<file path="config.mk">
export PLATFORM = asap7
export DESIGN_NAME = reg_write_arbiter
export DESIGN_NICKNAME = d
export VERILOG_FILES = /design/src/rtl/reg_write_arbiter.sv
export SDC_FILE = /design/constraint.sdc
export NUM_CORES = 1
export LEC_CHECK = 0
export BUFFER_PORTS_ARGS = -buffer_cell BUFx2_ASAP7_75t_R
export CAP_MARGIN = 20
export CORE_MARGIN = 1
export CORE_UTILIZATION = 40
export CORNER = TC
export DETAILED_ROUTE_END_ITERATION = 7
export PLACE_DENSITY_LB_ADDON = 0.05
export SETUP_SLACK_MARGIN = 5.0
export SYNTH_ARGS = -nofsm -noshare
export SYNTH_HDL_FRONTEND = slang
export SYNTH_SLANG_ARGS = --single-unit
</file>
<file path="constraint.sdc">
# times in ps, capacitances in fF
create_clock -name clk -period 330 [get_ports clk]
set_clock_uncertainty 10 [all_clocks]
set_input_delay 66 -clock clk [delete_from_list [all_inputs] [get_ports clk]]
set_output_delay 66 -clock clk [all_outputs]
set_load 2 [all_outputs]
</file>
<file path="src/rtl/reg_write_arbiter.sv">
// Round-robin write arbiter for the 32-entry register file: CPU single writes vs DMA bursts.
// Optional build macro REG_WRITE_ARBITER_R0_PROTECT_EN makes register 0 read-only and adds r0_viol.
module reg_write_arbiter #(
  parameter int ADDR_W    = 5,
  parameter int DATA_W    = 32,
  parameter int NREG      = 32,
  parameter int MAX_BURST = 8
) (
  input  logic              clk,
  input  logic              rst_n,
  input  logic              cpu_req,
  input  logic [ADDR_W-1:0] cpu_addr,
  input  logic [DATA_W-1:0] cpu_data,
  output logic              cpu_ack,
  input  logic              dma_req,
  input  logic [ADDR_W-1:0] dma_base,
  input  logic [3:0]        dma_len,
  input  logic              dma_valid,
  input  logic [DATA_W-1:0] dma_data,
  output logic              dma_rdy,
  output logic              dma_done,
  output logic [NREG-1:0]   wr_en,
  output logic [ADDR_W-1:0] wr_addr,
  output logic [DATA_W-1:0] wr_data,
  output logic              busy
`ifdef REG_WRITE_ARBITER_R0_PROTECT_EN
  ,
  output logic              r0_viol
`endif
);

  typedef enum logic [1:0] {IDLE, CPU_WR, DMA_BURST} state_t;
  typedef enum logic {GRANT_CPU, GRANT_DMA} grant_t;

  state_t              state_reg;
  grant_t              last_grant_reg;
  logic [ADDR_W-1:0]   addr_ptr_reg;
  logic [3:0]          beats_left_reg;

  logic [NREG-1:0]     cpu_onehot;
  logic [NREG-1:0]     ptr_onehot;
  logic                cpu_blocked;
  logic                ptr_blocked;
  logic [3:0]          eff_len;
  logic                grant_cpu;
  logic                grant_dma;

  genvar gi;
  generate
    for (gi = 0; gi < NREG; gi++) begin : g_decode
      assign cpu_onehot[gi] = (cpu_addr == ADDR_W'(gi));
      assign ptr_onehot[gi] = (addr_ptr_reg == ADDR_W'(gi));
    end
  endgenerate

`ifdef REG_WRITE_ARBITER_R0_PROTECT_EN
  assign cpu_blocked = (cpu_addr == '0);
  assign ptr_blocked = (addr_ptr_reg == '0);
`else
  assign cpu_blocked = 1'b0;
  assign ptr_blocked = 1'b0;
`endif

  // A zero-length request still moves one beat; long requests are cut so the CPU gets a turn.
  always_comb begin
    eff_len = dma_len;
    if (dma_len == 4'd0) begin
      eff_len = 4'd1;
    end else if (dma_len > 4'(MAX_BURST)) begin
      eff_len = 4'(MAX_BURST);
    end
  end

  // On a tie the requester that did not win last time gets the grant.
  assign grant_cpu = cpu_req && (!dma_req || last_grant_reg == GRANT_DMA);
  assign grant_dma = dma_req && (!cpu_req || last_grant_reg == GRANT_CPU);

  assign busy    = (state_reg != IDLE);
  assign dma_rdy = (state_reg == DMA_BURST);

  always_ff @(posedge clk or negedge rst_n) begin
    if (!rst_n) begin
      state_reg      <= IDLE;
      last_grant_reg <= GRANT_DMA;
      addr_ptr_reg   <= '0;
      beats_left_reg <= '0;
      wr_en          <= '0;
      wr_addr        <= '0;
      wr_data        <= '0;
      cpu_ack        <= 1'b0;
      dma_done       <= 1'b0;
`ifdef REG_WRITE_ARBITER_R0_PROTECT_EN
      r0_viol        <= 1'b0;
`endif
    end else begin
      wr_en    <= '0;
      wr_addr  <= '0;
      cpu_ack  <= 1'b0;
      dma_done <= 1'b0;
`ifdef REG_WRITE_ARBITER_R0_PROTECT_EN
      r0_viol  <= 1'b0;
`endif
      case (state_reg)
        IDLE: begin
          if (grant_cpu) begin
            state_reg      <= CPU_WR;
            last_grant_reg <= GRANT_CPU;
            wr_en          <= cpu_blocked ? '0 : cpu_onehot;
            wr_addr        <= cpu_addr;
            wr_data        <= cpu_data;
            cpu_ack        <= 1'b1;
`ifdef REG_WRITE_ARBITER_R0_PROTECT_EN
            r0_viol        <= cpu_blocked;
`endif
          end else if (grant_dma) begin
            state_reg      <= DMA_BURST;
            last_grant_reg <= GRANT_DMA;
            addr_ptr_reg   <= dma_base;
            beats_left_reg <= eff_len;
          end
        end
        CPU_WR: begin
          state_reg <= IDLE;
        end
        DMA_BURST: begin
          if (dma_valid) begin
            wr_en          <= ptr_blocked ? '0 : ptr_onehot;
            wr_addr        <= addr_ptr_reg;
            wr_data        <= dma_data;
            addr_ptr_reg   <= addr_ptr_reg + ADDR_W'(1);
            beats_left_reg <= beats_left_reg - 4'd1;
`ifdef REG_WRITE_ARBITER_R0_PROTECT_EN
            r0_viol        <= ptr_blocked;
`endif
            if (beats_left_reg == 4'd1) begin
              state_reg <= IDLE;
              dma_done  <= 1'b1;
            end
          end
        end
        default: begin
          state_reg <= IDLE;
        end
      endcase
    end
  end

endmodule

</file>
==> results of run 1 <==
[repair_timing]
action                                  CTS  global route
endpoints found under the setup margin    2             5
gates resized for setup                   0             1
hold endpoints to repair                  7             0
hold buffers                              1             0
setup buffers                             4             2
[cell type report]
| cell class | count | area, µm² | area share |
|---|---|---|---|
| Multi-Input combinational cell | 261 | 26.1 | 0.315 |
| Sequential cell | 83 | 31.5 | 0.379 |
| Tie cell | 83 | 3.63 | 0.0438 |
| Clock buffer | 12 | 1.27 | 0.0153 |
| Timing Repair Buffer | 178 | 13.5 | 0.163 |
| Clock inverter | 3 | 0.277 | 0.00334 |
| Inverter | 89 | 3.97 | 0.0478 |
| Tap cell | 92 | 2.68 | 0.0323 |
[power by group]
| group | total [mW] | internal [mW] | switching [mW] | leakage (nW) |
|---|---|---|---|---|
| sequential | 0.446 | 0.388 | 0.0588 | 13.6 |
| clock | 0.173 | 0.0725 | 0.101 | 1.85 |
| combinational | 0.837 | 0.407 | 0.430 | 41.8 |
[metal layers]
metal  global-route usage  vias up  part of all wire  wire (µm)
M6                      0        0                 0          0
M3                  0.167      406              0.45        722
M1                      -     2006                 -          -
M7                      0        -                 0          0
M2                  0.215     2822              0.39        623
M4                 0.0262       98              0.10        169
M5                 0.0392        0             0.060         97
[layout by cell type, fill, tap and decap left out, types with 7 or more instances in the layout]
cell type,instances
AND4x1_ASAP7_75t_R,15
BUFx2_ASAP7_75t_R,158
AO32x2_ASAP7_75t_R,8
BUFx3_ASAP7_75t_R,18
TIEHIx1_ASAP7_75t_R,83
INVx1_ASAP7_75t_R,87
BUFx4_ASAP7_75t_R,10
NOR2x1_ASAP7_75t_R,7
AND2x2_ASAP7_75t_R,15
AO32x1_ASAP7_75t_R,24
AND3x1_ASAP7_75t_R,41
AO21x1_ASAP7_75t_R,73
DFFASRHQNx1_ASAP7_75t_R,83
OA21x2_ASAP7_75t_R,43
[cell usage after synthesis (2+ instances only)]
master                   number
AO21x1_ASAP7_75t_R           73
NAND2x1_ASAP7_75t_R           3
BUFx6f_ASAP7_75t_R            2
AO32x2_ASAP7_75t_R            8
DFFASRHQNx1_ASAP7_75t_R      83
OA21x2_ASAP7_75t_R           43
AND4x1_ASAP7_75t_R           15
OA211x2_ASAP7_75t_R           6
OA22x2_ASAP7_75t_R            3
AND2x4_ASAP7_75t_R            2
NOR2x1_ASAP7_75t_R            7
AND5x1_ASAP7_75t_R            2
BUFx2_ASAP7_75t_R            30
AOI21x1_ASAP7_75t_R           6
AND3x1_ASAP7_75t_R           41
OAI22x1_ASAP7_75t_R           6
INVx1_ASAP7_75t_R            87
AO32x1_ASAP7_75t_R           24
AND2x2_ASAP7_75t_R           15
[path summary, 6_finish.rpt]
path                                   start  slack [ps]                end
max                             state_reg[0]          13        wr_data[27]
min                               dma_len[3]          12  beats_left_reg[3]
max reg2reg                     state_reg[0]          13        wr_data[27]
min reg2reg                beats_left_reg[3]          50  beats_left_reg[3]
max in group asynchronous              rst_n         207        wr_data[16]
min in group asynchronous              rst_n          15         wr_addr[3]
[cells by family (layout without fill, tap and decap cells)]
logic type             Yosys count  count (layout)  synth area share
buffers and inverters          122             282             0.104
and+or+nand+nor                 89              89             0.130
other                            1              83          0.000680
DFF                             83              83             0.489
AOI/OAI and AO/OA              172             172             0.276
[critical path: cells and delay by family (launching register included)]
| kind | cells | cell delay [ps] |
|---|---|---|
| buffers and inverters | 4 | 125 |
| flip-flops | 1 | 70 |
| AO/OA/AOI/OAI | 1 | 35 |
| AND/OR/NAND/NOR | 1 | 29 |
[through the flow]
step / hold slack, ps / utilization / cell area (µm²)
global placement: 50.7 / 0.515 / 80.8
global route: 8.91 / 0.529 / 83.0
finish: 12.2 / 0.529 / 83.0
floorplan: 29.3 / - / 67.9
detailed placement: 51.0 / 0.515 / 80.8
CTS: 9.80 / 0.527 / 82.8
==> results by group, run 1 <==
STA
  • Worst slew slack as a fraction of its limit: 0.687
  • Final Setup Violations: 0
  • Worst Slack Setup Final: 12.8 ps
  • Post-route minimum period: 317 ps
  • Max-slew violations: 0
  • Slew @ Worst Pin: 100 ps
  • TNS Setup: 0 ps
  • Final period util: 0.961
  • Count of final hold-check violations: 0
  • Max frequency: 3150 MHz
  • Setup repair after global routing missed its margin: no

Critical path
  • R2r worst-path depth: 6
  • Worst path most repeated cell: BUFx3_ASAP7_75t_R
  • Ordered list of cells on the worst path: BUFx3, BUFx3, BUFx10, NAND2x1, BUFx4, OA21x2
  • Nature of the critical path endpoint: flip-flop
  • Worst Path Required: 366 ps
  • Slowest-stage cell, CP: DFFASRHQNx1_ASAP7_75t_R
  • Largest fanout on the critical path: 65
  • Startpoint kind of the worst setup timing path: flip-flop
  • Path type of the worst setup path: flip-flop to flip-flop
  • Highest cell delay on the worst timing path: 70 ps
  • Data arrival at the endpoint of the critical path: 353 ps

CTS
  • H-tree Lvls: 3
  • Maximum clock path buffer count: 2
  • CTS clock-pin slew for the worst setup and hold paths: 26 ps
  • Cts bufs inserted: 9
  • Clock latency at the later pin of the worst-skew pair: 64 ps
  • CTS Root Cell: BUFx4_ASAP7_75t_R
  • Clock Sink Count: 83
  • Clock tree from TritonCTS: done

Synth
  • Cell Area, Synth: 64.4 µm²
  • Yosys warnings: 1
  • Top flip-flop cell by instance count after synthesis: DFFASRHQNx1_ASAP7_75t_R
  • Area contributors post-synth: DFFASRHQNx1_ASAP7_75t_R 49%, AO21x1_ASAP7_75t_R 9.9%, OA21x2_ASAP7_75t_R 6.8%
  • Gate count after technology mapping: 467
  • Cell taking the most area after synthesis: DFFASRHQNx1_ASAP7_75t_R
  • Seq/Total Area, Yosys: 0.489
  • Top cell type's share of synthesized area: 0.489
  • Number of synthesized register bits: 83
  • Post-synth ARST share: 1.00
  • Count of different cell masters after synthesis: 30
  • Average instance area after synthesis: 0.138 µm²

Floorplan
  • Die Width: 14.7 µm
  • Die Y-Extent: 14.7 µm
  • Placeable Area: 157 µm²
  • Number of rows created at floorplan: 46
  • Initial Utilization: 0.410
  • Die outline area: 216 µm²
  • Top-Level Pins: 156

Final layout
  • NumNets Final: 788
  • Number of fill cells: 899
  • Synth-to-layout area growth: 28.9%
  • Layout cell share with drive strength beyond 1: 0.389
  • Biggest regs: wr_data x32, wr_en x32
  • Cell Count, Final, Fillers Out: 801
  • Antenna cell count: 0

Global routing
  • GRT overflow: 0
  • Via count of the first global-routing pass: 5035
  • Pin count of the biggest net entering global routing: 66
  • Total global-route track usage: 0.0906
  • First-pass GRT wire length: 2.47 mm

Route
  • WL per Instance: 2.01 µm
  • Count of routing violations after the opening detailed-route iteration: 144
  • Pre-Repair DR Iteration Count: 4
  • Post-Route WL: 1.61 mm
  • ANT nets after route: 0
  • Avg Vias per Cell: 6.66
  • Detailed-route via count: 5332
  • Residual DRC: 0

Job
  • Number of maximum-capacitance constraint violations: 0

Min path
  • Number of stages on the worst hold path: 3
  • Worst min-delay path class: input port to flip-flop

Outcome
  • Run status: complete, no violations

Placed design
  • Gp weighted congestion: 0.557
  • Estimated wirelength of the detail-placed design: 1.18 mm
  • Number of I/O port buffers: 155
  • Pre-CTS setup slack: 25.3 ps
  • Total instance count after detailed placement: 779

Pwr
  • Cell Pwr Density: 17600 mW/mm²
  • IR drop worst, VDD: 4.64 mV
  • Overall power: 1.46 mW
  • Leak pwr: 57.3 nW
Power figures use the tool's default switching activity.
==> run 2, diff against run 1 <==
Clock period 330 ps to 360 ps, I/O delays scaled along.
==> run 2 against run 1 <==
  * Final area is 0.88% lower
  * Non-clock buffer count is 10 lower
  * Critical path type is now flip-flop to primary output
  * Largest cell class unchanged
  * Core utilization decreased by 0.46 points
  * Power fell by 9.7%
  * Register-to-register slack better by 19 ps
==> results by group, run 2 (synthesis results as in run 1) <==
Global routing
  • First-pass GRT wire length: 2.45 mm (-1.0%)
  • GRT overflow: 0 (unchanged)
  • Pin count of the biggest net entering global routing: 55 (-17%)
  • Total global-route track usage: 0.0895 (-0.00110)
  • Via count of the first global-routing pass: 4961 (-1.5%)

Pwr
  • Share of power burned in registers: 0.316 (+0.010)
  • Sw power: 0.540 mW (-8.6%)
  • Sw Share: 0.410 (+0.00507)
  • IR drop worst, VDD: 3.46 mV (-25%)
  • Overall power: 1.32 mW (-9.7%)
  • Cell Pwr Density: 16000 mW/mm² (-8.9%)
  • Leak pwr: 55.9 nW (-2.4%)
  • P_int: 0.776 mW (-10%)
  • Clock Power Share: 0.122 (+0.003)
  • Combinational group share of total power: 0.563 (-0.012)

Floorplan
  • Initial Utilization: 0.410 (unchanged)
  • Die outline area: 216 µm² (unchanged)
  • Die Y-Extent: 14.7 µm (unchanged)
  • Number of rows created at floorplan: 46 (unchanged)
  • Top-Level Pins: 156 (unchanged)
  • Die Width: 14.7 µm (unchanged)
  • Placeable Area: 157 µm² (unchanged)

Route
  • Post-Route WL: 1.59 mm (-1.6%)
  • Detailed-route via count: 5360 (+0.53%)
  • Pre-Repair DR Iteration Count: 4 (unchanged)
  • Detail Route M3 WL: 696 µm (-3.6%)
  • Avg Vias per Cell: 6.78 (+1.8%)
  • Sum of M4 wire segment lengths after detailed routing: 171 µm (+1.2%)
  • WL per Instance: 2.01 µm (-0.37%)
  • Count of routing violations after the opening detailed-route iteration: 195 (+35%)
  • Sum of routed wire segments on M2: 615 µm (-1.3%)
  • Residual DRC: 0 (unchanged)
  • ANT nets after route: 0 (unchanged)
  • Highest routing layer actually used: M5

Final layout
  • Most used cells in the layout excluding fill and tap cells: 155 x BUFx2_ASAP7_75t_R, 87 x INVx1_ASAP7_75t_R, 83 x DFFASRHQNx1_ASAP7_75t_R, 83 x TIEHIx1_ASAP7_75t_R, 73 x AO21x1_ASAP7_75t_R
  • Synth-to-layout area growth: 27.8%
  • NumNets Final: 778 (-1.3%)
  • Biggest regs: wr_data x32, wr_en x32
  • Layout cell share with drive strength beyond 1: 0.381 (-0.00874)
  • Most common cell after layout, fill and taps aside: BUFx2_ASAP7_75t_R
  • Antenna cell count: 0 (unchanged)

STA
  • Final period util: 0.935
  • Worst Slack Setup Final: 23.3 ps (+10.5 ps)
  • TNS Setup: 0 ps (unchanged)
  • Worst slew slack as a fraction of its limit: 0.584 (-0.103)
  • Max frequency: 2970 MHz
  • Final Setup Violations: 0 (unchanged)
  • Post-route minimum period: 337 ps
  • Slew @ Worst Pin: 133 ps (+32.8 ps)
  • Setup repair after global routing missed its margin: no
  • Count of final hold-check violations: 0 (unchanged)
  • Max-slew violations: 0 (unchanged)

Placed design
  • Number of I/O port buffers: 155 (unchanged)
  • Pre-CTS setup slack: 40.7 ps (+15.4 ps)
  • Gp weighted congestion: 0.574 (+2.9%)
  • Estimated wirelength of the detail-placed design: 1.17 mm (-1.2%)

CTS
  • CTS Root Cell: BUFx4_ASAP7_75t_R
  • Hold-fix buffers at CTS: 0 (-1)
  • Clock latency at the later pin of the worst-skew pair: 66 ps (about the same)
  • Post CTS Setup Buffer Count: 2 (-2)
  • CTS clock-pin slew for the worst setup and hold paths: 28 ps (+2 ps)
  • Maximum clock path buffer count: 2 (unchanged)
  • Number of resized instances in the post-cts repair step: 0 (unchanged)
  • Clock tree from TritonCTS: done
  • Clock Sink Count: 83 (unchanged)
  • H-tree Lvls: 3 (unchanged)
  • Cts bufs inserted: 9 (unchanged)

Critical path
  • Nature of the critical path endpoint: primary output
  • Largest fanout on the critical path: 11 (-83%)
  • R2r worst-path depth: 7 (+1)
  • Data arrival at the endpoint of the critical path: 255 ps (-99 ps)
  • Startpoint kind of the worst setup timing path: flip-flop
  • Start of the worst register-to-register path: state_reg[1]
  • Worst Path Required: 278 ps (-88 ps)
  • Path type of the worst setup path: flip-flop to primary output
  • Capturing point of the worst reg2reg path: wr_data[10]
  • R2R Setup Slk: 32 ps (+19 ps)

Outcome
  • Run status: complete, no violations

Job
  • Number of maximum-capacitance constraint violations: 0 (unchanged)

Min path
  • Worst min-delay path class: input port to asynchronous set/reset pin
==> run 2: cell types whose count changed in the layout (fill, tap and decap cells not counted), moves of 2 or more <==
| cell | previous run | this run |
|---|---|---|
| BUFx3_ASAP7_75t_R | 18 | 10 |
| BUFx2_ASAP7_75t_R | 158 | 155 |
| BUFx10_ASAP7_75t_R | 2 | 0 |
| INVx3_ASAP7_75t_R | 0 | 2 |
==> run 2: power groups by stage <==
stage / clock network [mW] / registers, mW / logic [mW]
after global routing: 0.171 / 0.421 / 0.779
after detailed placement: 0 / 0.427 / 0.730
final: 0.160 / 0.415 / 0.740
after CTS: 0.164 / 0.415 / 0.744
after global placement: 0 / 0.427 / 0.727
after floorplan: 0 / 0.397 / 0.621
==> run 2: how the worst max path moves through the flow <==
stage                  from                end  slack [ps]
3_5_place_dp   state_reg[1]  beats_left_reg[1]          41
3_3_place_gp   state_reg[1]  beats_left_reg[1]          46
5_1_grt        state_reg[0]            dma_rdy          12
2_1_floorplan  state_reg[0]               busy         106
6_report       state_reg[0]               busy          23
4_1_cts        state_reg[0]               busy          22
==> run 2: routing by layer <==
metal / track usage / up-vias
M1: - / 1986
M2: 0.213 / 2883
M3: 0.160 / 384
M4: 0.0290 / 107
M5: 0.0407 / 0
M6: 0 / 0
M7: 0 / -
==> run 2: through the flow <==
step | cell area (µm²) | utilization | std cells | hold WS [ps]
floorplan | 67.9 | - | 549 | 35.3
global placement | 80.3 | 0.511 | 774 | 48.8
detailed placement | 80.3 | 0.511 | 774 | 49.2
CTS | 82.2 | 0.524 | 791 | 12.1
global route | 82.2 | 0.524 | 791 | 9.70
finish | 82.2 | 0.524 | 791 | 11.8
==> run 2: cell type report <==
| type | instances | area, µm² |
|---|---|---|
| Clock buffer | 10 | 1.09 |
| Clock inverter | 5 | 0.656 |
| Fill cell | 903 | 74.7 |
| Inverter | 89 | 3.97 |
| Multi-Input combinational cell | 261 | 26.1 |
| Sequential cell | 83 | 31.5 |
| Tap cell | 92 | 2.68 |
| Tie cell | 83 | 3.63 |
| Timing Repair Buffer | 168 | 12.6 |
==> run 2: critical path, cell delays in order, from the launching register on <==
cell	delay, ps
DFFASRHQNx1_ASAP7_75t_R	103
BUFx3_ASAP7_75t_R	42
NAND2x1_ASAP7_75t_R	17
BUFx2_ASAP7_75t_R	26
==> run 3, diff against run 2 <==
Settings changed: ABC_AREA from default to 1.
==> run 3 against run 2 <==
  * Global-route usage fell by 1.4 points
  * Cell count rose by 14%
  * Non-clock buffer count rose by 9
  * Critical path depth did not move
  * Worst setup slack improved by 25 ps
  * Critical endpoint unchanged
  * Combinational power fell by 0.9%
  * Register-to-register slack improved by 26 ps
  * Power fell by 0.49%
  * Highest routed layer unchanged
  * First-iteration DRC count fell by 57%
==> results by group, run 3 <==
Outcome
  • Run status: complete, no violations

CTS
  • Cts bufs inserted: 9 (unchanged)
  • Clock Sink Count: 83 (unchanged)
  • Clock latency at the later pin of the worst-skew pair: 64 ps (about the same)
  • Number of resized instances in the post-cts repair step: 0 (unchanged)
  • CTS clock-pin slew for the worst setup and hold paths: 25 ps (-2 ps)
  • Post CTS Setup Buffer Count: 0 (-2)
  • CTS Root Cell: BUFx4_ASAP7_75t_R
  • H-tree Lvls: 3 (unchanged)
  • Hold-fix buffers at CTS: 0 (unchanged)
  • Clock tree from TritonCTS: done
  • Maximum clock path buffer count: 2 (unchanged)

Final layout
  • Cell Count, Final, Fillers Out: 902 (+14%)
  • Most used cells in the layout excluding fill and tap cells: 155 x BUFx2_ASAP7_75t_R, 130 x INVx1_ASAP7_75t_R, 122 x NAND2x1_ASAP7_75t_R, 114 x OAI21x1_ASAP7_75t_R
  • Most common cell after layout, fill and taps aside: BUFx2_ASAP7_75t_R
  • Number of fill cells: 1048 (+16%)
  • Biggest regs: wr_data x32, wr_en x32
  • Antenna cell count: 0 (unchanged)
  • Layout cell share with drive strength beyond 1: 0.255 (-0.126)
  • NumNets Final: 883 (+13%)
  • Post-Route Utilization: 0.515 (-0.00917)
  • Synth-to-layout area growth: 26.5%

Placed design
  • Pre-CTS setup slack: 54.3 ps (+13.5 ps)
  • Total instance count after detailed placement: 887 (+15%)
  • Number of I/O port buffers: 155 (unchanged)
  • Gp weighted congestion: 0.540 (-5.9%)
  • Estimated wirelength of the detail-placed design: 1.19 mm (+1.8%)

Critical path
  • Highest cell delay on the worst timing path: 77 ps (-26 ps)
  • Path type of the worst setup path: flip-flop to primary output
  • Largest fanout on the critical path: 5 (-6)
  • Data arrival at the endpoint of the critical path: 229 ps (-25 ps)
  • Nature of the critical path endpoint: primary output
  • Ordered list of cells on the worst path: AND2x2, INVx2, BUFx2
  • Slowest-stage cell, CP: DFFASRHQNx1_ASAP7_75t_R
  • Worst Path Required: 278 ps (about the same)
  • Startpoint kind of the worst setup timing path: flip-flop

Floorplan
  • Die Y-Extent: 15.4 µm (+5.0%)
  • Die Width: 15.4 µm (+5.0%)
  • Top-Level Pins: 156 (unchanged)
  • Die outline area: 238 µm² (+10%)
  • Number of rows created at floorplan: 49 (+6.5%)
  • Placeable Area: 177 µm² (+13%)
  • Initial Utilization: 0.407 (-0.00314)

Synth
  • Cell taking the most area after synthesis: DFFASRHQNx1_ASAP7_75t_R
  • Cell Area, Synth: 72.1 µm² (+12%)
  • Post-synth ARST share: 1.00 (unchanged)
  • Top flip-flop cell by instance count after synthesis: DFFASRHQNx1_ASAP7_75t_R
  • Number of synthesized register bits: 83 (unchanged)
  • Cell with the most instances after synthesis: INVx1_ASAP7_75t_R
  • Seq/Total Area, Yosys: 0.436 (-0.0525)
  • Average instance area after synthesis: 0.129 µm² (-6.6%)
  • Area contributors post-synth: DFFASRHQNx1_ASAP7_75t_R 44%, OAI21x1_ASAP7_75t_R 18%, NAND2x1_ASAP7_75t_R 15%
  • Commonest cells in the netlist: 130 x INVx1_ASAP7_75t_R, 122 x NAND2x1_ASAP7_75t_R, 114 x OAI21x1_ASAP7_75t_R, 83 x DFFASRHQNx1_ASAP7_75t_R, 23 x BUFx2_ASAP7_75t_R
  • Top cell type's share of synthesized area: 0.436 (-0.0525)
  • Count of different cell masters after synthesis: 25 (-17%)
  • Gate count after technology mapping: 560 (+20%)
  • Yosys warnings: 1 (unchanged)

Route
  • Residual DRC: 0 (unchanged)
  • ANT nets after route: 0 (unchanged)
  • Count of routing violations after the opening detailed-route iteration: 83 (-57%)
  • WL per Instance: 1.56 µm (-22%)
  • Detailed-route via count: 5066 (-5.5%)
  • Avg Vias per Cell: 5.62 (-17%)
  • Post-Route WL: 1.41 mm (-11%)
  • Pre-Repair DR Iteration Count: 4 (unchanged)

STA
  • Worst Slack Setup Final: 48.7 ps (+25.4 ps)
  • Slew @ Worst Pin: 121 ps (-12.1 ps)
  • Final period util: 0.865 (-0.0705)
  • Setup repair after global routing missed its margin: no
  • Worst slew slack as a fraction of its limit: 0.622 (+0.0378)
  • Final Setup Violations: 0 (unchanged)
  • Max frequency: 3210 MHz (+8.2%)
  • Count of final hold-check violations: 0 (unchanged)
  • Max-slew violations: 0 (unchanged)
  • Post-route minimum period: 311 ps (-25.4 ps)
  • TNS Setup: 0 ps (unchanged)

Global routing
  • Via count of the first global-routing pass: 5020 (+1.2%)
  • GRT overflow: 0 (unchanged)
  • Pin count of the biggest net entering global routing: 46 (-16%)
  • Total global-route track usage: 0.0752 (-0.0143)
  • First-pass GRT wire length: 2.35 mm (-4.0%)

Pwr
  • Leak pwr: 60.4 nW (+8.0%)
  • Cell Pwr Density: 14400 mW/mm² (-10%)
  • IR drop worst, VDD: 3.69 mV (+6.6%)
  • Overall power: 1.31 mW (-0.49%)

Min path
  • Worst min-delay path class: input port to asynchronous set/reset pin

Job
  • Number of maximum-capacitance constraint violations: 0 (unchanged)
run 3: cell families (layout without fill, tap and decap cells):
| group | Yosys count | in the layout | synth area share |
|---|---|---|---|
| buffers and inverters | 163 | 325 | 0.116 |
| xor gates and xnor gates | 2 | 2 | 0.00445 |
| and+or+nand+nor | 177 | 177 | 0.228 |
| other | 1 | 83 | 0.000607 |
| DFF | 83 | 83 | 0.436 |
| AOI/OAI and AO/OA | 134 | 134 | 0.215 |
run 3: power by group:
part,internal (mW),switching (mW)
Combinational,0.274,0.460
Sequential,0.337,0.0788
Clock,0.0682,0.0918
Total,0.679,0.630
run 3: layout make-up:
type / instances / area [µm²] / area share
flip-flops and latches: 83 / 31.5 / 0.345
clock inverters: 4 / 0.306 / 0.00336
multi-input cells: 313 / 32.3 / 0.354
well taps: 98 / 2.86 / 0.0313
repair buffers: 177 / 13.6 / 0.149
inverters: 133 / 5.88 / 0.0644
tie cells: 83 / 3.63 / 0.0398
clock buffers: 11 / 1.27 / 0.0139
run 3: worst paths after layout:
path	start	to	slack [ps]	depth (start not counted)
worst max-delay path	state_reg[0]	busy	49	3
worst max register to register	state_reg[0]	beats_left_reg[0]	58	8
worst min register to register	wr_data[20]	wr_data[20]	45	1
min in group clk	cpu_addr[4]	wr_addr[4]	19	2
worst min-delay path	rst_n	state_reg[0]	12	1
max in group asynchronous	rst_n	wr_en[12]	241	2
run 3: metrics by stage:
stage / hold WS (ps) / cell area, µm²
after global placement: 46.9 / 89.7
final: 11.8 / 91.2
after detailed placement: 46.5 / 89.7
after global routing: 9.99 / 91.2
after floorplan: 35.3 / 75.7
after CTS: 11.9 / 91.2
run 3: critical path: cells and delay by family (launching register included):
family	cells	cell delay, ps
simple gates	1	40
buf+inv	2	46
flops	1	77
run 3: routing by layer:
layer | wire length, µm | up-vias | GRT usage
M7 | 0 | - | 0
M6 | 0 | 0 | 0
M5 | 84 | 0 | 0.0363
M4 | 125 | 95 | 0.0323
M3 | 672 | 251 | 0.141
M2 | 529 | 2614 | 0.162
M1 | - | 2106 | -
